`config.mk`:
```
export PLATFORM = asap7
export DESIGN_NAME = cpaf_result_resolver
export DESIGN_NICKNAME = d
export VERILOG_FILES = /design/src/rtl/cpaf_pkg.sv /design/src/rtl/cpaf_sync_fifo.sv /design/src/rtl/cpaf_result_resolver.sv
export SDC_FILE = /design/constraint.sdc
export NUM_CORES = 1
export LEC_CHECK = 0
export BUFFER_PORTS_ARGS = -buffer_cell BUFx2_ASAP7_75t_R
export CAP_MARGIN = 10
export CORE_MARGIN = 1.5
export CORE_UTILIZATION = 63
export CORNER = BC
export DETAILED_ROUTE_END_ITERATION = 10
export PLACE_DENSITY_LB_ADDON = 0.3
export SETUP_SLACK_MARGIN = 5.0
export SYNTH_ARGS = -nofsm -noshare
export SYNTH_HDL_FRONTEND = slang
export SYNTH_SLANG_ARGS = --single-unit
```
`constraint.sdc`:
```
# times in ps, capacitances in fF
create_clock -name CLK -period 700 [get_ports CLK]
set_input_delay 105 -clock CLK [delete_from_list [all_inputs] [get_ports CLK]]
set_output_delay 105 -clock CLK [all_outputs]
set_load 1 [all_outputs]
```
`src/rtl/cpaf_pkg.sv`:
```
`default_nettype none
// +----------------------------------------------------------------------+
// | cpaf_pkg: shared widths, saturation bounds and FIFO entry type       |
// | Rev 1.0                                                              |
// +----------------------------------------------------------------------+
package cpaf_pkg;

    localparam int C_W      = 71;
    localparam int SUM_W    = 36;
    localparam int CARRY_W  = 35;
    localparam int SPLIT    = 18;
    localparam int OUT_W    = 8;
    localparam int HI_W     = SUM_W - SPLIT;

    localparam int INT8_MAX = 127;
    localparam int INT8_MIN = -128;

    typedef struct packed {
        logic             propagate;
        logic [OUT_W-1:0] data;
    } result_entry_t;

endpackage
`default_nettype wire

```
`src/rtl/cpaf_sync_fifo.sv`:
```
`default_nettype none
// +----------------------------------------------------------------------+
// | cpaf_sync_fifo: registered-output synchronous FIFO, no fall-through  |
// | Rev 1.0                                                              |
// +----------------------------------------------------------------------+
module cpaf_sync_fifo #(
    parameter int WIDTH = 9,
    parameter int DEPTH = 4
) (
    input  logic                     clk,
    input  logic                     rst_n,
    input  logic                     i_push,
    input  logic [WIDTH-1:0]         i_wdata,
    input  logic                     i_pop,
    output logic [WIDTH-1:0]         o_rdata,
    output logic [$clog2(DEPTH):0]   o_count,
    output logic                     o_full,
    output logic                     o_empty
);

    localparam int            AW       = $clog2(DEPTH);
    localparam logic [AW:0]   FULL_CNT = (AW+1)'(DEPTH);

    logic [WIDTH-1:0] mem_q [DEPTH];
    logic [WIDTH-1:0] mem_d [DEPTH];
    logic [AW-1:0]    wr_ptr_q, wr_ptr_d;
    logic [AW-1:0]    rd_ptr_q, rd_ptr_d;
    logic [AW:0]      count_q, count_d;
    logic             push_ok, pop_ok;

    always_comb begin
        pop_ok   = i_pop && (count_q != '0);
        // A full FIFO still takes a push when the head leaves in the same cycle
        push_ok  = i_push && ((count_q != FULL_CNT) || pop_ok);
        mem_d    = mem_q;
        if (push_ok) begin
            mem_d[wr_ptr_q] = i_wdata;
        end
        wr_ptr_d = wr_ptr_q + AW'(push_ok);
        rd_ptr_d = rd_ptr_q + AW'(pop_ok);
        count_d  = count_q + (AW+1)'(push_ok) - (AW+1)'(pop_ok);
    end

    always_ff @(posedge clk) begin
        if (!rst_n) begin
            for (int i = 0; i < DEPTH; i++) begin
                mem_q[i] <= '0;
            end
            wr_ptr_q <= '0;
            rd_ptr_q <= '0;
            count_q  <= '0;
        end else begin
            mem_q    <= mem_d;
            wr_ptr_q <= wr_ptr_d;
            rd_ptr_q <= rd_ptr_d;
            count_q  <= count_d;
        end
    end

    assign o_rdata = mem_q[rd_ptr_q];
    assign o_count = count_q;
    assign o_full  = (count_q == FULL_CNT);
    assign o_empty = (count_q == '0);

endmodule
`default_nettype wire

```
`src/rtl/cpaf_result_resolver.sv`:
```
`default_nettype none
// +----------------------------------------------------------------------+
// | cpaf_result_resolver: carry-save resolve, round-shift, int8 saturate |
// | Rev 1.0                                                              |
// +----------------------------------------------------------------------+
module cpaf_result_resolver
    import cpaf_pkg::*;
#(
    parameter int DEPTH = 4
) (
    input  logic                   CLK,
    input  logic                   RST,
    input  logic [C_W-1:0]         io_in_c,
    input  logic                   io_in_valid,
    input  logic [4:0]             io_in_control_shift,
    input  logic                   io_in_control_propagate,
    output logic [OUT_W-1:0]       out_data,
    output logic                   out_propagate,
    output logic                   out_valid,
    input  logic                   out_ready,
    output logic [$clog2(DEPTH):0] fifo_count,
    output logic                   overflow_err
);

    localparam int                    ENT_W   = $bits(result_entry_t);
    localparam logic signed [SUM_W:0] SAT_MAX = (SUM_W+1)'(INT8_MAX);
    localparam logic signed [SUM_W:0] SAT_MIN = (SUM_W+1)'(INT8_MIN);

    logic [SUM_W-1:0]   sum_in;
    logic [CARRY_W-1:0] carry_in;
    logic [SPLIT:0]     lo_sum;
    logic [HI_W-1:0]    hi_sum;

    logic               s1_valid_q, s1_valid_d;
    logic [SPLIT-1:0]   s1_lo_q, s1_lo_d;
    logic               s1_cout_q, s1_cout_d;
    logic [HI_W-1:0]    s1_sum_hi_q, s1_sum_hi_d;
    logic [HI_W-1:0]    s1_carry_hi_q, s1_carry_hi_d;
    logic [4:0]         s1_shift_q, s1_shift_d;
    logic               s1_prop_q, s1_prop_d;

    logic               s2_valid_q, s2_valid_d;
    logic [SUM_W-1:0]   s2_r_q, s2_r_d;
    logic [4:0]         s2_shift_q, s2_shift_d;
    logic               s2_prop_q, s2_prop_d;

    logic signed [SUM_W:0] r_ext, bias, rounded, t_val;

    logic               s3_valid_q, s3_valid_d;
    result_entry_t      s3_entry_q, s3_entry_d;
    logic               overflow_q, overflow_d;

    logic               fifo_full, fifo_empty, fifo_pop;
    logic [ENT_W-1:0]   fifo_rdata;
    result_entry_t      head;

    assign sum_in   = io_in_c[SUM_W-1:0];
    assign carry_in = io_in_c[C_W-1:SUM_W];

    always_comb begin
        lo_sum        = {1'b0, sum_in[SPLIT-1:0]} + {1'b0, carry_in[SPLIT-1:0]};
        s1_valid_d    = io_in_valid;
        s1_lo_d       = lo_sum[SPLIT-1:0];
        s1_cout_d     = lo_sum[SPLIT];
        s1_sum_hi_d   = sum_in[SUM_W-1:SPLIT];
        s1_carry_hi_d = {carry_in[CARRY_W-1], carry_in[CARRY_W-1:SPLIT]};
        s1_shift_d    = io_in_control_shift;
        s1_prop_d     = io_in_control_propagate;

        hi_sum        = s1_sum_hi_q + s1_carry_hi_q + HI_W'(s1_cout_q);
        s2_valid_d    = s1_valid_q;
        s2_r_d        = {hi_sum, s1_lo_q};
        s2_shift_d    = s1_shift_q;
        s2_prop_d     = s1_prop_q;

        // One guard bit above R keeps the half-LSB bias from overflowing
        r_ext   = {s2_r_q[SUM_W-1], s2_r_q};
        bias    = (s2_shift_q == 5'd0) ? '0
                : ((SUM_W+1)'(1) << (s2_shift_q - 5'd1));
        rounded = r_ext + bias;
        t_val   = rounded >>> s2_shift_q;

        s3_valid_d           = s2_valid_q;
        s3_entry_d.propagate = s2_prop_q;
        if (t_val > SAT_MAX) begin
            s3_entry_d.data = OUT_W'(INT8_MAX);
        end else if (t_val < SAT_MIN) begin
            s3_entry_d.data = OUT_W'(INT8_MIN);
        end else begin
            s3_entry_d.data = t_val[OUT_W-1:0];
        end

        overflow_d = overflow_q | (s3_valid_q & fifo_full & ~fifo_pop);
    end

    always_ff @(posedge CLK) begin
        if (!RST) begin
            s1_valid_q    <= 1'b0;
            s1_lo_q       <= '0;
            s1_cout_q     <= 1'b0;
            s1_sum_hi_q   <= '0;
            s1_carry_hi_q <= '0;
            s1_shift_q    <= '0;
            s1_prop_q     <= 1'b0;
            s2_valid_q    <= 1'b0;
            s2_r_q        <= '0;
            s2_shift_q    <= '0;
            s2_prop_q     <= 1'b0;
            s3_valid_q    <= 1'b0;
            s3_entry_q    <= '0;
            overflow_q    <= 1'b0;
        end else begin
            s1_valid_q    <= s1_valid_d;
            s1_lo_q       <= s1_lo_d;
            s1_cout_q     <= s1_cout_d;
            s1_sum_hi_q   <= s1_sum_hi_d;
            s1_carry_hi_q <= s1_carry_hi_d;
            s1_shift_q    <= s1_shift_d;
            s1_prop_q     <= s1_prop_d;
            s2_valid_q    <= s2_valid_d;
            s2_r_q        <= s2_r_d;
            s2_shift_q    <= s2_shift_d;
            s2_prop_q     <= s2_prop_d;
            s3_valid_q    <= s3_valid_d;
            s3_entry_q    <= s3_entry_d;
            overflow_q    <= overflow_d;
        end
    end

    assign fifo_pop = ~fifo_empty & out_ready;

    cpaf_sync_fifo #(
        .WIDTH (ENT_W),
        .DEPTH (DEPTH)
    ) u_fifo (
        .clk     (CLK),
        .rst_n   (RST),
        .i_push  (s3_valid_q),
        .i_wdata (s3_entry_q),
        .i_pop   (fifo_pop),
        .o_rdata (fifo_rdata),
        .o_count (fifo_count),
        .o_full  (fifo_full),
        .o_empty (fifo_empty)
    );

    assign head          = result_entry_t'(fifo_rdata);
    assign out_data      = head.data;
    assign out_propagate = head.propagate;
    assign out_valid     = ~fifo_empty;
    assign overflow_err  = overflow_q;

endmodule
`default_nettype wire

```
== Word-level counts from Yosys, hierarchy flattened ==
Index checks and enable logic that the tools add are counted.

* Register bits after elaboration: 158
* Bits of input ports: 81
* Word-level logic and storage cells: 67

* $add $sub $neg: 9
* Order comparisons: 5
* Equality and inequality tests: 2
* Shifts and indexed selects: 2
* Multiplexer cells: 9
* Bitwise gates (word level): 9
* Reductions and logical operators: 8

{| class="wikitable"
|+ Operator list
! cell !! number
|-
| adder 36 x 37 -> 37 bit || 1
|-
| > comparator 37 x 8 -> 1 bit (second input constant) || 1
|-
| < comparator 37 x 8 -> 1 bit (second input constant) || 1
|-
| two-way mux 37 bit || 1
|-
| left shift 1 x 5 -> 37 bit (first input constant) || 1
|-
| >>> shifter 37 x 5 -> 37 bit || 1
|-
| bitwise mux 36 bit || 1
|-
| two-way mux 9 bit || 3
|-
| adder 18 x 18 -> 19 bit || 1
|-
| adder 18 x 1 -> 18 bit || 1
|-
| adder 18 bit || 1
|-
| binary-select mux 9 bit (select 2 bit) || 1
|-
| demux 9 bit (select 2 bit) || 1
|-
| two-way mux 8 bit || 1
|-
| two-way mux 7 bit || 1
|-
| greater-or-equal comparator 3 bit (second input constant) || 2
|-
| inverter 2 -> 3 bit || 2
|-
| logical NOT 5 bit || 1
|-
| subtractor 5 x 1 -> 5 bit (second input constant) || 1
|-
| adder 2 x 1 -> 2 bit || 2
|-
| adder 3 x 1 -> 3 bit || 1
|-
| bitwise AND 1 bit || 3
|-
| == test 3 bit (second input constant) || 1
|-
| logical AND 1 bit || 3
|-
| other kinds (9) || 11
|}

== Longest topological paths before layout ==
Gate-level depths: netlist (run 1).

* Depth after elaboration: 8
* Mapped depth: 26
* Depth with buffers taken out: 26

== By module ==
A second synthesis (run 1) with hierarchy kept.

* Cell total of the unflattened synthesis: 1848
* Area, all modules: 223.395 sq um

{| class="wikitable"
|+ By module, submodules not included
! module !! times used !! cells an instance !! area an instance (sq um) !! seq. area each (sq um)
|-
| cpaf_result_resolver || 1 || 1610 || 192.383 || 33.534
|-
| cpaf_sync_fifo || 1 || 238 || 31.012 || 12.539
|}

== Worst setup path after synthesis (run 1) ==
OpenSTA, ideal clock, no wires.

* Path kind: reg2reg
* Start point: register s2_shift_q[1]
* End point: register s3_entry_q[3] in the netlist's numbering
* Library setup time: 15.1 ps
* Arrival: 608.6 ps
* Data required time: 684.9 ps
* Path slack: 76.3 ps
* Cell stages (with the launch flop): 26
* Period minus slack after synthesis: 623.7 ps
* Cell sequence: DFFHQNx1 BUFx6f BUFx4f BUFx3 BUFx2 BUFx2 BUFx2 BUFx2 OR3x1 INVx1 FAx1 MAJx2 AO21x1 OAI21x1 AO21x1 AOI211x1 OR4x1 AND2x2 OA33x2 AOI21x1 AO22x1 OA21x2 AND5x1 AND4x1 BUFx3 AO211x2

* Longest elaborated chain between the ends: 8
* Elaborated cells on any way between the ends: 10
* Those cells by class: add/sub (2); order compare (2); shift (2); mux (3); reduce/logical (1)

{| class="wikitable"
|+ Ends and longest elaborated chain
! item !! RTL line !! RTL
|-
| start, declared || cpaf_result_resolver.sv:44 || <nowiki>logic [4:0] s2_shift_q, s2_shift_d;</nowiki>
|-
| start signal, assigned || cpaf_result_resolver.sv:122 || <nowiki>s2_shift_q <= s2_shift_d;</nowiki>
|-
| subtractor 5 x 1 -> 5 bit || cpaf_result_resolver.sv:79 || <nowiki>: ((SUM_W+1)'(1) << (s2_shift_q - 5'd1));</nowiki>
|-
| left shift 1 x 5 -> 37 bit || cpaf_result_resolver.sv:79 ||
|-
| two-way mux 37 bit || cpaf_result_resolver.sv:78 || <nowiki>bias = (s2_shift_q == 5'd0) ? '0</nowiki>
|-
| adder 36 x 37 -> 37 bit || cpaf_result_resolver.sv:80 || <nowiki>rounded = r_ext + bias;</nowiki>
|-
| >>> shifter 37 x 5 -> 37 bit (*) || cpaf_result_resolver.sv:81 || <nowiki>t_val = rounded >>> s2_shift_q;</nowiki>
|-
| < comparator 37 x 8 -> 1 bit || cpaf_result_resolver.sv:87 || <nowiki>end else if (t_val < SAT_MIN) begin</nowiki>
|-
| two-way mux 8 bit || cpaf_result_resolver.sv:87 ||
|-
| two-way mux 7 bit (*) || cpaf_result_resolver.sv:85 || <nowiki>if (t_val > SAT_MAX) begin</nowiki>
|-
| end signal, assigned || cpaf_result_resolver.sv:125 || <nowiki>s3_entry_q <= s3_entry_d;</nowiki>
|-
| end, declared || cpaf_result_resolver.sv:50 || <nowiki>result_entry_t s3_entry_q, s3_entry_d;</nowiki>
|}

Mark *: on every way between the ends. The rest lies on a longest branch, timed or not.
A chain may end at the register's enable or synchronous reset.

== Worst setup path in the final report (run 1) ==
* Start point: register s2_shift_q[3]
* End point: register s3_entry_q[3] in the netlist's numbering

Same word-level chain as after synthesis.

==> results of run 1 <==
==> cells in the mapped netlist, types with 6 or more instances <==
| master | count |
|---|---|
| AND2x2_ASAP7_75t_R | 190 |
| DFFHQNx1_ASAP7_75t_R | 158 |
| INVx1_ASAP7_75t_R | 158 |
| NAND2x1_ASAP7_75t_R | 124 |
| OR3x1_ASAP7_75t_R | 109 |
| BUFx2_ASAP7_75t_R | 106 |
| AO21x1_ASAP7_75t_R | 89 |
| OA211x2_ASAP7_75t_R | 88 |
| XNOR2x2_ASAP7_75t_R | 88 |
| AND3x1_ASAP7_75t_R | 65 |
| OA21x2_ASAP7_75t_R | 61 |
| NOR2x1_ASAP7_75t_R | 54 |
| OR2x2_ASAP7_75t_R | 46 |
| OR4x1_ASAP7_75t_R | 42 |
| OAI21x1_ASAP7_75t_R | 40 |
| MAJx2_ASAP7_75t_R | 37 |
| OA31x2_ASAP7_75t_R | 30 |
| AND4x1_ASAP7_75t_R | 27 |
| AO32x1_ASAP7_75t_R | 21 |
| AO221x1_ASAP7_75t_R | 20 |
| AOI21x1_ASAP7_75t_R | 20 |
| NAND3x1_ASAP7_75t_R | 19 |
| FAx1_ASAP7_75t_R | 18 |
| XOR2x2_ASAP7_75t_R | 17 |
| AOI211x1_ASAP7_75t_R | 16 |
| OR5x1_ASAP7_75t_R | 14 |
| NOR3x1_ASAP7_75t_R | 13 |
| AO211x2_ASAP7_75t_R | 12 |
| OAI22x1_ASAP7_75t_R | 12 |
| AO22x1_ASAP7_75t_R | 10 |
| BUFx6f_ASAP7_75t_R | 10 |
| OA22x2_ASAP7_75t_R | 10 |
| AOI221x1_ASAP7_75t_R | 9 |
| AOI22x1_ASAP7_75t_R | 7 |
| OA222x2_ASAP7_75t_R | 7 |
| AND5x1_ASAP7_75t_R | 6 |
| AO31x2_ASAP7_75t_R | 6 |
| BUFx3_ASAP7_75t_R | 6 |
==> state kept, by name, indices dropped and copies added, names as in the netlist, 2 cells and up <==
signal,cells
u_fifo.wr_ptr_q,2
u_fifo.rd_ptr_q,2
s2_r_q,36
s1_shift_q,5
s3_entry_q,9
u_fifo.o_count,3
s1_sum_hi_q,18
s1_lo_q,18
u_fifo.mem_q,36
s2_shift_q,5
s1_carry_hi_q,17
==> kinds of logic after synthesis <==
kind of cell / share of synthesized area [%]
flops: 21.3
compound gates: 27.6
buf+inv: 8.14
xor+xnor: 7.85
simple gates: 31.2
fa+ha+maj: 3.93
==> per-layer routing <==
metal	vias to the layer above	track usage, %	share of wire, %
M2	8823	28.1	35
M4	149	4.45	14
M6	0	0	0
M5	2	2.71	3.0
M3	1377	24.0	48
M1	6291	-	-
M7	-	0	0
==> through the flow <==
stage          std cells  total power, mW
6_report            1937             1.02
4_1_cts             1937             1.02
3_5_place_dp        1905            0.696
5_1_grt             1937             1.05
3_3_place_gp        1905            0.693
2_1_floorplan       1791            0.664
==> power breakdown <==
group          switching (mW)  leakage [nW]  internal [mW]
registers              0.0264          25.7          0.366
clock network           0.147          4.99          0.185
logic                   0.146           124          0.151
==> path summary, 6_finish.rpt <==
check	from	endpoint	slack [ps]	depth (start not counted)
min	s1_lo_q[12]	s2_r_q[12]	38	2
max reg2reg	s2_shift_q[3]	s3_entry_q[3]	89	16
max	s2_shift_q[3]	s3_entry_q[3]	89	16
min reg2reg	s1_lo_q[12]	s2_r_q[12]	38	2
==> final cells by class <==
cell class                 instances  area [sq um]  share of cell area (%)
multi-input combinational       1344           153                    68.1
sequential                       158          46.1                    20.5
timing repair buffer             105          8.05                    3.58
inverter                         162          7.20                    3.21
clock buffer                      22          4.34                    1.93
tap                              136          3.97                    1.77
clock inverter                    10          1.91                   0.850
==> tightest hold or removal path, stage by stage, from the launching register on <==
cell                  delay, ps
DFFHQNx1_ASAP7_75t_R         35
INVx1_ASAP7_75t_R             5
AND2x2_ASAP7_75t_R           14
==> impl_summary.txt, run 1 <==
----------------------------------------------------
[Synth]
  Number of nets in the synthesized netlist ... 1890
  YS warnings ... 1
  Biggest area contributors in the synthesized netlist ... DFFHQNx1_ASAP7_75t_R, AND2x2_ASAP7_75t_R, XNOR2x2_ASAP7_75t_R, NAND2x1_ASAP7_75t_R, OA211x2_ASAP7_75t_R
  Sequential fraction of the synthesis area ... 21.3%
  Mean area per synthesized cell ... 0.121 sq um
  FF+latch count, synth ... 158
  Post-Syn Area ... 217 sq um
  Yosys top cell area share ... 21.3%
  Largest area contributor in the synthesized netlist ... DFFHQNx1_ASAP7_75t_R
  Share of synthesized registers carrying an async set or reset ... 0%
  Dominant synthesized flop cell ... DFFHQNx1_ASAP7_75t_R
  Number of standard cells after synthesis ... 1791
  Number of distinct library cell variants in the gate-level netlist after synthesis ... 52

[Cells and area]
  Layout net count ... 1887
  Filler cell count ... 1706
  Area growth, synth to finish ... 3.65%
  Antenna Diode Count ... 0
  End-of-flow core utilization ... 66.1%
  Fin area ... 225 sq um
  Layout cell share with drive strength beyond 1 ... 41.9%
  Leading cell type in the layout, fill and taps excluded ... AND2x2_ASAP7_75t_R
  Top library cells by usage in the layout, fill and taps aside ... AND2x2_ASAP7_75t_R, INVx1_ASAP7_75t_R, DFFHQNx1_ASAP7_75t_R, NAND2x1_ASAP7_75t_R, OR3x1_ASAP7_75t_R

[Global route]
  Total GRT Usage ... 12.2%
  First-pass GRT wire length ... 7360 microns
  Via count of the first global-routing pass ... 14600
  Grt ovf ... 0
  Largest net degree at the start of global routing ... 98

[Clock network]
  Clock insertion delay at the later pin of the skew report ... 67 ps
  Reg clk slew, reported paths ... 13 ps
  Total clock sinks ... 158
  Post-CTS Hold Fix Bufs ... 0
  Root cell of the clock tree ... BUFx4_ASAP7_75t_R
  Maximum level of the CTS H-tree ... 4
  Cells resized by post-CTS repair ... 0
  Clock tree buffer depth ... 2
  Clock tree from TritonCTS ... done
  Setup bufs post-CTS ... 0
  Total clock buffers created by CTS ... 17

[Place]
  RD Place Congestion ... 0.614
  Half-perimeter wire length after detailed placement ... 3650 microns
  Area of placed instances ... 218 sq um
  Worst slack, placed ... 85.8 ps
  Quantity of I/O buffers inserted on ports ... 94

[Drt]
  Routed length on M2 ... 1640 microns
  Number of optimization iterations in the first detailed-route pass ... 4
  Vias post-DR ... 16600
  Routed WL per cell ... 2.45 microns
  DR iter-0 viols ... 486
  M4 Wirelength ... 686 microns
  Residual DRC ... 0
  Ratio of routed vias to standard cells ... 8.59
  Sum of M3 wire segment lengths after detailed routing ... 2260 microns
  Detail Route Antenna Nets ... 0
  Detailed-route wire length ... 4740 microns

[Outcome]
  Outcome ... complete, no violations

[Die]
  Core Box Area ... 340 sq um
  Floorplan die area ... 464 sq um
  Initial core utilization ... 63.7%
  Row count ... 68
  Die Y-Extent ... 21.5 microns
  Ports placed on the boundary ... 95
  Width of the chip ... 21.5 microns

[Timing]
  Unrepaired setup endpoints after global routing ... false
  Final hold violation count ... 0
  Worst setup skew after layout ... 6.49 ps
  Crit path setup slack, layout ... 88.9 ps
  Number of max-slew violations in the final report ... 0
  Hold WS ... 38.5 ps
  Min Clock Period, post-route ... 611 ps
  Max_slew headroom ... 42.9%
  Highest achievable clock rate ... 1640 MHz
  Final number of setup-violating endpoints ... 0
  Post-Route Setup TNS ... 0 ps
  Final period utilization ... 87.3%
  Actual slew at the worst max-slew pin ... 183 ps

[Power and ir drop]
  Standby leakage power ... 154 nW
  Worst IR Drop VDD ... 0.00225 V
  Power per standard cell area ... 4550 nW/um^2

[Run]
  Max-capacitance violation count ... 0

[Worst setup path]
  Worst endpoint data arrival time ... 669 ps
  Ordered list of cells on the worst path ... INVx2, OR4x1, OR2x2, AO21x1, OA211x2, OA211x2, OA221x2, OR2x2, AO22x1, OR4x1, AO32x1, OA21x2, OR4x1, NOR3x1, AND4x1, AO211x2
  Critical setup path kind ... register to register
  Peak fanout along the critical path ... 46
  Critical path's most frequent cell ... OR4x1_ASAP7_75t_R
  Number of buffer and inverter stages on the critical path ... 1
  Slowest CP cell ... DFFHQNx2_ASAP7_75t_R
  Cell family with most CP delay ... compound AO/OA/AOI/OAI gates
  Category of the worst setup path launch point ... register
  Required time of the worst setup path ... 758 ps
  Critical Path Max Stage Delay ... 83 ps
  Critical path capture point type ... register

[Hold path]
  Hold Crit Class ... register to register

----------------------------------------------------
(Power assumes the default switching activity.)
==> run 2, diff against run 1 <==
--- a/config.mk
+++ b/config.mk
@@ -8,7 +8,7 @@
 export BUFFER_PORTS_ARGS = -buffer_cell BUFx2_ASAP7_75t_R
 export CAP_MARGIN = 10
 export CORE_MARGIN = 1.5
-export CORE_UTILIZATION = 63
+export CORE_UTILIZATION = 67
 export CORNER = BC
 export DETAILED_ROUTE_END_ITERATION = 10
 export PLACE_DENSITY_LB_ADDON = 0.3
==> constraint.sdc (replaced) <==
# times in ps, capacitances in fF
create_clock -name CLK -period 739 [get_ports CLK]
set_input_delay 110.85 -clock CLK [delete_from_list [all_inputs] [get_ports CLK]]
set_output_delay 110.85 -clock CLK [all_outputs]
set_load 1 [all_outputs]
==> run 2 against run 1 <==
Compared with the run above: largest cell class unchanged; power decreased by 1.2%; sequential share of layout area about the same; final area increased by 0.10%; critical endpoint is now s3_entry_q[0].
==> impl_summary.txt, run 2 (synthesis results as in run 1) <==
----------------------------------------------------
[Hold path]
  Hold Crit Class ... register to register
  Hold wc startpoint ... s1_lo_q[14]
  Hold Crit Endpoint ... s2_r_q[14]
  Hold path cells ... 2 (unchanged)

[Worst setup path]
  Number of buffer and inverter stages on the critical path ... 2 (+1)
  Reg2Reg Depth ... 19 (+3)
  Peak fanout along the critical path ... 45 (-2.2%)
  Category of the worst setup path launch point ... register
  Start of the worst register-to-register path ... s2_shift_q[4]
  Slowest CP cell ... DFFHQNx2_ASAP7_75t_R
  Required time of the worst setup path ... 799 ps (+41 ps)
  FF-to-FF End ... s3_entry_q[0]
  Critical path's most frequent cell ... AO21x1_ASAP7_75t_R
  Worst endpoint data arrival time ... 659 ps (-10 ps)
  Ordered list of cells on the worst path ... BUFx6f, NAND2x1, OR3x1, INVx1, FAx1, MAJx2, AO21x1, OAI21x1, AO21x1, AND3x1, OR4x1, AND2x2, OA33x2, AOI21x1, AO22x1, OA21x2, AND5x1, AND4x1, AO211x2
  Critical setup path kind ... register to register
  Critical Path Max Stage Delay ... 74 ps (-10 ps)
  Critical path capture point type ... register
  Cell family with most CP delay ... simple AND/OR/NAND/NOR gates
  Worst reg-to-reg setup slack ... 141 ps (+52 ps)

[Power and ir drop]
  Combinational share of power ... 27.9% (-1.2 points)
  Power per standard cell area ... 4490 nW/um^2 (-1.3%)
  Part of the power in registers ... 36.8% (-1.6 points)
  Switching power share of the total ... 29.9% (-1.3 points)
  Part of the total power dissipated in the clock network ... 35.3% (+2.8 points)
  Worst IR Drop VDD ... 0.00257 V (+14%)
  Switching power summed over all nets ... 0.302 mW (-5.3%)
  Int Pwr ... 0.707 mW (+0.67%)
  Standby leakage power ... 155 nW (+0.56%)

[Run]
  Max-capacitance violation count ... 0 (unchanged)

[Cells and area]
  Area growth, synth to finish ... 3.75%
  Layout net count ... 1885 (-0.11%)
  Leading registers by flop count ... s2_r_q: 36 flops, u_fifo.mem_q: 36 flops
  Layout cell share with drive strength beyond 1 ... 41.8% (-0.065 points)
  Fin area ... 225 sq um (+0.10%)
  Filler cell count ... 1576 (-7.6%)
  Leading cell type in the layout, fill and taps excluded ... AND2x2_ASAP7_75t_R
  End-of-flow core utilization ... 70.4% (+4.3 points)
  Top library cells by usage in the layout, fill and taps aside ... AND2x2_ASAP7_75t_R, INVx1_ASAP7_75t_R, DFFHQNx1_ASAP7_75t_R, NAND2x1_ASAP7_75t_R, OR3x1_ASAP7_75t_R
  Antenna Diode Count ... 0 (unchanged)

[Clock network]
  Root cell of the clock tree ... BUFx4_ASAP7_75t_R
  Clock tree from TritonCTS ... done
  Clock insertion delay at the later pin of the skew report ... 67 ps (about the same)
  Reg clk slew, reported paths ... 13 ps (about the same)
  Post-CTS Hold Fix Bufs ... 0 (unchanged)
  Cells resized by post-CTS repair ... 0 (unchanged)
  Total clock buffers created by CTS ... 17 (unchanged)
  Maximum level of the CTS H-tree ... 4 (unchanged)
  Setup bufs post-CTS ... 0 (unchanged)
  Clock tree buffer depth ... 2 (unchanged)
  Total clock sinks ... 158 (unchanged)

[Global route]
  First-pass GRT wire length ... 7360 microns (about the same)
  Total GRT Usage ... 12.8% (+0.59 points)
  Largest net degree at the start of global routing ... 98 (unchanged)
  Fraction of M3 tracks used by global routing ... 26.2% (+2.2 points)
  M4 demand-to-capacity share in global routing ... 3.98% (-0.46 points)
  GR M2 Demand/Resource ... 29.3% (+1.2 points)
  Global routing's busiest layer ... M2
  Via count of the first global-routing pass ... 14800 (+1.2%)
  Grt ovf ... 0 (unchanged)

[Die]
  Width of the chip ... 21.0 microns (-2.6%)
  Ports placed on the boundary ... 95 (unchanged)
  Row count ... 66 (-2.9%)
  Core Box Area ... 319 sq um (-6.1%)
  Floorplan die area ... 440 sq um (-5.1%)
  Die Y-Extent ... 21.0 microns (-2.6%)
  Initial core utilization ... 67.9% (+4.1 points)

[Drt]
  Number of optimization iterations in the first detailed-route pass ... 4 (unchanged)
  Detail Route Antenna Nets ... 0 (unchanged)
  DR iter-0 viols ... 506 (+4.1%)
  Routed WL per cell ... 2.44 microns (-0.39%)
  Residual DRC ... 0 (unchanged)
  Vias post-DR ... 16500 (-0.82%)
  Ratio of routed vias to standard cells ... 8.55 (-0.51%)
  Detailed-route wire length ... 4710 microns (-0.70%)

[Place]
  Half-perimeter wire length after detailed placement ... 3620 microns (-0.86%)
  Area of placed instances ... 218 sq um (-0.11%)
  RD Place Congestion ... 0.627 (+2.1%)
  Quantity of I/O buffers inserted on ports ... 94 (unchanged)

[Timing]
  Number of max-slew violations in the final report ... 0 (unchanged)
  Post-Route Setup TNS ... 0 ps (unchanged)
  Max_slew headroom ... 40.6% (-2.4 points)
  Hold WS ... 37.8 ps (-0.665 ps)
  Highest achievable clock rate ... 1670 MHz (+2.1%)
  Final period utilization ... 81.0% (-6.3 points)
  Worst setup skew after layout ... 6.19 ps (-0.302 ps)
  Final number of setup-violating endpoints ... 0 (unchanged)
  Unrepaired setup endpoints after global routing ... false
  Actual slew at the worst max-slew pin ... 190 ps (+7.66 ps)
  Min Clock Period, post-route ... 598 ps (-12.6 ps)
  Final hold violation count ... 0 (unchanged)

[Outcome]
  Outcome ... complete, no violations

----------------------------------------------------
## run 2: cell types whose count changed in the layout (fill, tap and decap cells not counted), sizes merged
cell and delta:
CKINVDC -2
## run 2: how the worst max path moves through the flow
stage | slack, ps | to | cells past startpoint | start
finish | 141 | s3_entry_q[0] | 19 | s2_shift_q[4]
global route | 130 | s3_entry_q[6] | 19 | s2_shift_q[4]
CTS | 142 | s3_entry_q[6] | 19 | s2_shift_q[0]
detailed placement | 130 | s1_lo_q[17] | 26 | io_in_c[0]
global placement | 142 | s1_lo_q[17] | 26 | io_in_c[0]
floorplan | 115 | s3_entry_q[3] | 25 | s2_shift_q[1]
## run 2: power by group through the flow
stage | logic (mW) | clock network [mW] | registers (mW)
2_1_floorplan | 0.260 | 0 | 0.369
3_3_place_gp | 0.275 | 0 | 0.380
3_5_place_dp | 0.278 | 0 | 0.381
4_1_cts | 0.279 | 0.359 | 0.371
5_1_grt | 0.291 | 0.368 | 0.373
6_report | 0.281 | 0.356 | 0.372
## run 2: per-stage QoR
step                      setup slack [ps]  total power, mW  instances
after floorplan                        115            0.629       1791
after global placement                 142            0.655       1899
after detailed placement               130            0.659       1899
after CTS                              142             1.01       1931
after global routing                   130             1.03       1931
final                                  141             1.01       1931
## run 2: layout make-up
class	instances	area, sq um	area share [%]
clock buffers	24	5.38	2.39
clock inverters	8	1.34	0.596
inverters	162	7.20	3.20
multi-input cells	1344	153	68.1
flip-flops and latches	158	46.1	20.5
well taps	132	3.85	1.71
repair buffers	103	7.93	3.53
## run 2: tightest hold or removal path, stage by stage, from the launching register on
cell and delay (ps):
DFFHQNx1_ASAP7_75t_R 35, INVx1_ASAP7_75t_R 5, AND2x2_ASAP7_75t_R 14
## run 2: per-layer routing
metal	up-vias	wire length, microns
M1	6285	-
M2	8809	1630
M3	1302	2340
M4	108	629
M5	2	100
M6	0	0
M7	-	0
==> run 3, diff against run 2 <==
--- a/config.mk
+++ b/config.mk
@@ -8,7 +8,7 @@
 export BUFFER_PORTS_ARGS = -buffer_cell BUFx2_ASAP7_75t_R
 export CAP_MARGIN = 10
 export CORE_MARGIN = 1.5
-export CORE_UTILIZATION = 67
+export CORE_UTILIZATION = 63
 export CORNER = BC
 export DETAILED_ROUTE_END_ITERATION = 10
 export PLACE_DENSITY_LB_ADDON = 0.3
==> constraint.sdc (replaced) <==
# times in ps, capacitances in fF
create_clock -name CLK -period 610 [get_ports CLK]
set_input_delay 91.5 -clock CLK [delete_from_list [all_inputs] [get_ports CLK]]
set_output_delay 91.5 -clock CLK [all_outputs]
set_load 1 [all_outputs]
==> run 3 against run 2 <==
Compared with the run above: clock-buffer cell count is the same; non-clock buffer count grew 21; hold slack lost 3.1 ps; wire length grew 1.4%; first-iteration DRC count grew 6.9%; clock power grew 13%; clock skew shrank 0.53 ps; flip-flop and latch count is the same; critical endpoint is now s3_entry_q[3]; largest cell class unchanged.
==> impl_summary.txt, run 3 (synthesis results as in run 1) <==
----------------------------------------------------
[Cells and area]
  Antenna Diode Count ... 0 (unchanged)
  Number of cells in the finished layout apart from fillers ... 1956 (+1.3%)
  Fin area ... 227 sq um (+0.88%)
  Leading cell type in the layout, fill and taps excluded ... AND2x2_ASAP7_75t_R
  End-of-flow core utilization ... 66.7% (-3.7 points)
  Layout cell share with drive strength beyond 1 ... 42.5% (+0.73 points)
  Top library cells by usage in the layout, fill and taps aside ... AND2x2_ASAP7_75t_R, INVx1_ASAP7_75t_R, DFFHQNx1_ASAP7_75t_R, NAND2x1_ASAP7_75t_R, OR3x1_ASAP7_75t_R
  Leading registers by flop count ... s2_r_q: 36 flops, u_fifo.mem_q: 36 flops
  Filler cell count ... 1746 (+11%)
  Layout net count ... 1906 (+1.1%)
  Area growth, synth to finish ... 4.67%

[Drt]
  Detail Route Antenna Nets ... 0 (unchanged)
  Ratio of routed vias to standard cells ... 8.46 (-0.99%)
  DR iter-0 viols ... 541 (+6.9%)
  Vias post-DR ... 16600 (+0.30%)
  Sum of M3 wire segment lengths after detailed routing ... 2350 microns (+0.17%)
  M4 Wirelength ... 629 microns (unchanged)
  Routed WL per cell ... 2.44 microns (+0.13%)
  Routed length on M2 ... 1690 microns (+3.7%)
  Number of optimization iterations in the first detailed-route pass ... 4 (unchanged)
  Residual DRC ... 0 (unchanged)
  Detailed-route wire length ... 4770 microns (+1.4%)

[Timing]
  Unrepaired setup endpoints after global routing ... false
  Post-Route Setup TNS ... 0 ps (unchanged)
  Number of max-slew violations in the final report ... 0 (unchanged)
  Worst setup skew after layout ... 5.67 ps (-0.526 ps)
  Final period utilization ... 93.5% (+13 points)
  Hold WS ... 34.7 ps (-3.09 ps)
  Min Clock Period, post-route ... 571 ps (-27.8 ps)
  Actual slew at the worst max-slew pin ... 180 ps (-9.76 ps)
  Final number of setup-violating endpoints ... 0 (unchanged)
  Highest achievable clock rate ... 1750 MHz (+4.9%)
  Final hold violation count ... 0 (unchanged)
  Crit path setup slack, layout ... 39.3 ps (-101 ps)
  Max_slew headroom ... 43.6% (+3.1 points)

[Power and ir drop]
  Int Pwr ... 0.831 mW (+18%)
  Combinational share of power ... 28.7% (+0.8 points)
  Standby leakage power ... 157 nW (+0.98%)
  Total power consumption of the routed design ... 1.20 mW (+19%)
  Power per standard cell area ... 5270 nW/um^2 (+18%)
  Part of the total power dissipated in the clock network ... 33.7% (-1.6 points)
  Part of the power in registers ... 37.6% (+0.8 points)
  Switching power summed over all nets ... 0.366 mW (+21%)
  Worst IR Drop VDD ... 0.00242 V (-5.7%)
  Switching power share of the total ... 30.5% (+0.63 points)

[Clock network]
  Cells resized by post-CTS repair ... 0 (unchanged)
  Clock insertion delay at the later pin of the skew report ... 67 ps (about the same)
  Total clock sinks ... 158 (unchanged)
  Clock tree buffer depth ... 2 (unchanged)
  Reg clk slew, reported paths ... 14 ps (about the same)
  Post-CTS Hold Fix Bufs ... 0 (unchanged)
  Setup bufs post-CTS ... 0 (unchanged)
  Total clock buffers created by CTS ... 17 (unchanged)
  Clock tree from TritonCTS ... done
  Root cell of the clock tree ... BUFx4_ASAP7_75t_R
  Maximum level of the CTS H-tree ... 4 (unchanged)

[Place]
  Placed cell count ... 1924 (+1.3%)
  Area of placed instances ... 220 sq um (+0.85%)
  Half-perimeter wire length after detailed placement ... 3760 microns (+3.8%)
  Quantity of I/O buffers inserted on ports ... 94 (unchanged)
  RD Place Congestion ... 0.629 (+0.32%)
  Worst slack, placed ... 21.8 ps (-109 ps)

[Die]
  Width of the chip ... 21.5 microns (+2.7%)
  Row count ... 68 (+3.0%)
  Core Box Area ... 340 sq um (+6.4%)
  Ports placed on the boundary ... 95 (unchanged)
  Die Y-Extent ... 21.5 microns (+2.7%)
  Initial core utilization ... 63.7% (-4.1 points)
  Floorplan die area ... 464 sq um (+5.4%)

[Global route]
  Total GRT Usage ... 12.3% (-0.43 points)
  Via count of the first global-routing pass ... 14600 (-1.2%)
  Grt ovf ... 0 (unchanged)
  First-pass GRT wire length ... 7460 microns (+1.5%)
  Largest net degree at the start of global routing ... 92 (-6.1%)

[Worst setup path]
  Slowest CP cell ... NAND2x1_ASAP7_75t_R
  Worst endpoint data arrival time ... 630 ps (-29 ps)
  Cell family with most CP delay ... compound AO/OA/AOI/OAI gates
  Category of the worst setup path launch point ... register
  Critical path capture point type ... register
  Required time of the worst setup path ... 669 ps (-130 ps)
  Critical Path Max Stage Delay ... 63 ps (-11 ps)
  Ordered list of cells on the worst path ... INVx1, NAND2x1, AO21x1, AND3x1, OAI21x1, AND2x4, AOI211x1, AO32x1, OR2x6, AO221x1, AO21x1, AO22x1, OA21x2, AND5x1, AND4x1, AO211x2
  Start of the worst register-to-register path ... s2_shift_q[1]
  Peak fanout along the critical path ... 20 (-56%)
  Critical path's most frequent cell ... AO21x1_ASAP7_75t_R
  Number of buffer and inverter stages on the critical path ... 1 (-1)
  Critical setup path kind ... register to register
  Crit path from ... s2_shift_q[1]

[Hold path]
  Hold Crit Class ... primary input to register
  Hold wc startpoint ... io_in_valid

[Run]
  Max-capacitance violation count ... 0 (unchanged)

[Outcome]
  Outcome ... complete, no violations

----------------------------------------------------
-- run 3: cell count changes in the layout (fill, tap and decap cells not counted), sizes merged --
cell	change
CKINVDC	+3
BUF	+21
INV	-3
-- run 3: path summary, 6_finish.rpt --
| check | to | slack [ps] | cells past startpoint |
|---|---|---|---|
| hold reg to reg | s3_entry_q[8] | 39 | 2 |
| setup reg to reg | s3_entry_q[3] | 39 | 16 |
| setup / recovery | s3_entry_q[3] | 39 | 16 |
| hold / removal | s1_valid_q | 35 | 2 |
-- run 3: layer usage --
layer	vias up	track usage, %	share of wire (%)
M1	6327	-	-
M3	1266	24.9	49
M7	-	0.0975	0.063
M4	111	3.76	13
M5	4	2.05	2.1
M2	8845	29.1	35
M6	2	0.0134	0.042
-- run 3: layout make-up --
class	count	area, sq um	area share (%)
inverter	162	7.20	3.17
clock inverter	8	1.95	0.861
clock buffer	24	4.90	2.16
multi-input combinational	1344	153	67.5
timing repair buffer	124	9.65	4.25
tap	136	3.97	1.75
sequential	158	46.1	20.3
-- run 3: power by group through the flow --
stage / Combinational [mW] / Clock, mW / Sequential [mW]
4_1_cts: 0.340 / 0.407 / 0.450
2_1_floorplan: 0.315 / 0 / 0.447
3_3_place_gp: 0.336 / 0 / 0.461
3_5_place_dp: 0.339 / 0 / 0.462
6_report: 0.343 / 0.403 / 0.451
5_1_grt: 0.355 / 0.421 / 0.452
-- run 3: worst reg2reg max path, stage by stage (launching register included) --
cell and delay, ps:
DFFHQNx2_ASAP7_75t_R 63, INVx1_ASAP7_75t_R 59, NAND2x1_ASAP7_75t_R 72, AO21x1_ASAP7_75t_R 27
AND3x1_ASAP7_75t_R 22, OAI21x1_ASAP7_75t_R 17, AND2x4_ASAP7_75t_R 25, AOI211x1_ASAP7_75t_R 19
AO32x1_ASAP7_75t_R 38, OR2x6_ASAP7_75t_R 27, AO221x1_ASAP7_75t_R 36, AO21x1_ASAP7_75t_R 20
AO22x1_ASAP7_75t_R 19, OA21x2_ASAP7_75t_R 17, AND5x1_ASAP7_75t_R 30, AND4x1_ASAP7_75t_R 42
AO211x2_ASAP7_75t_R 32
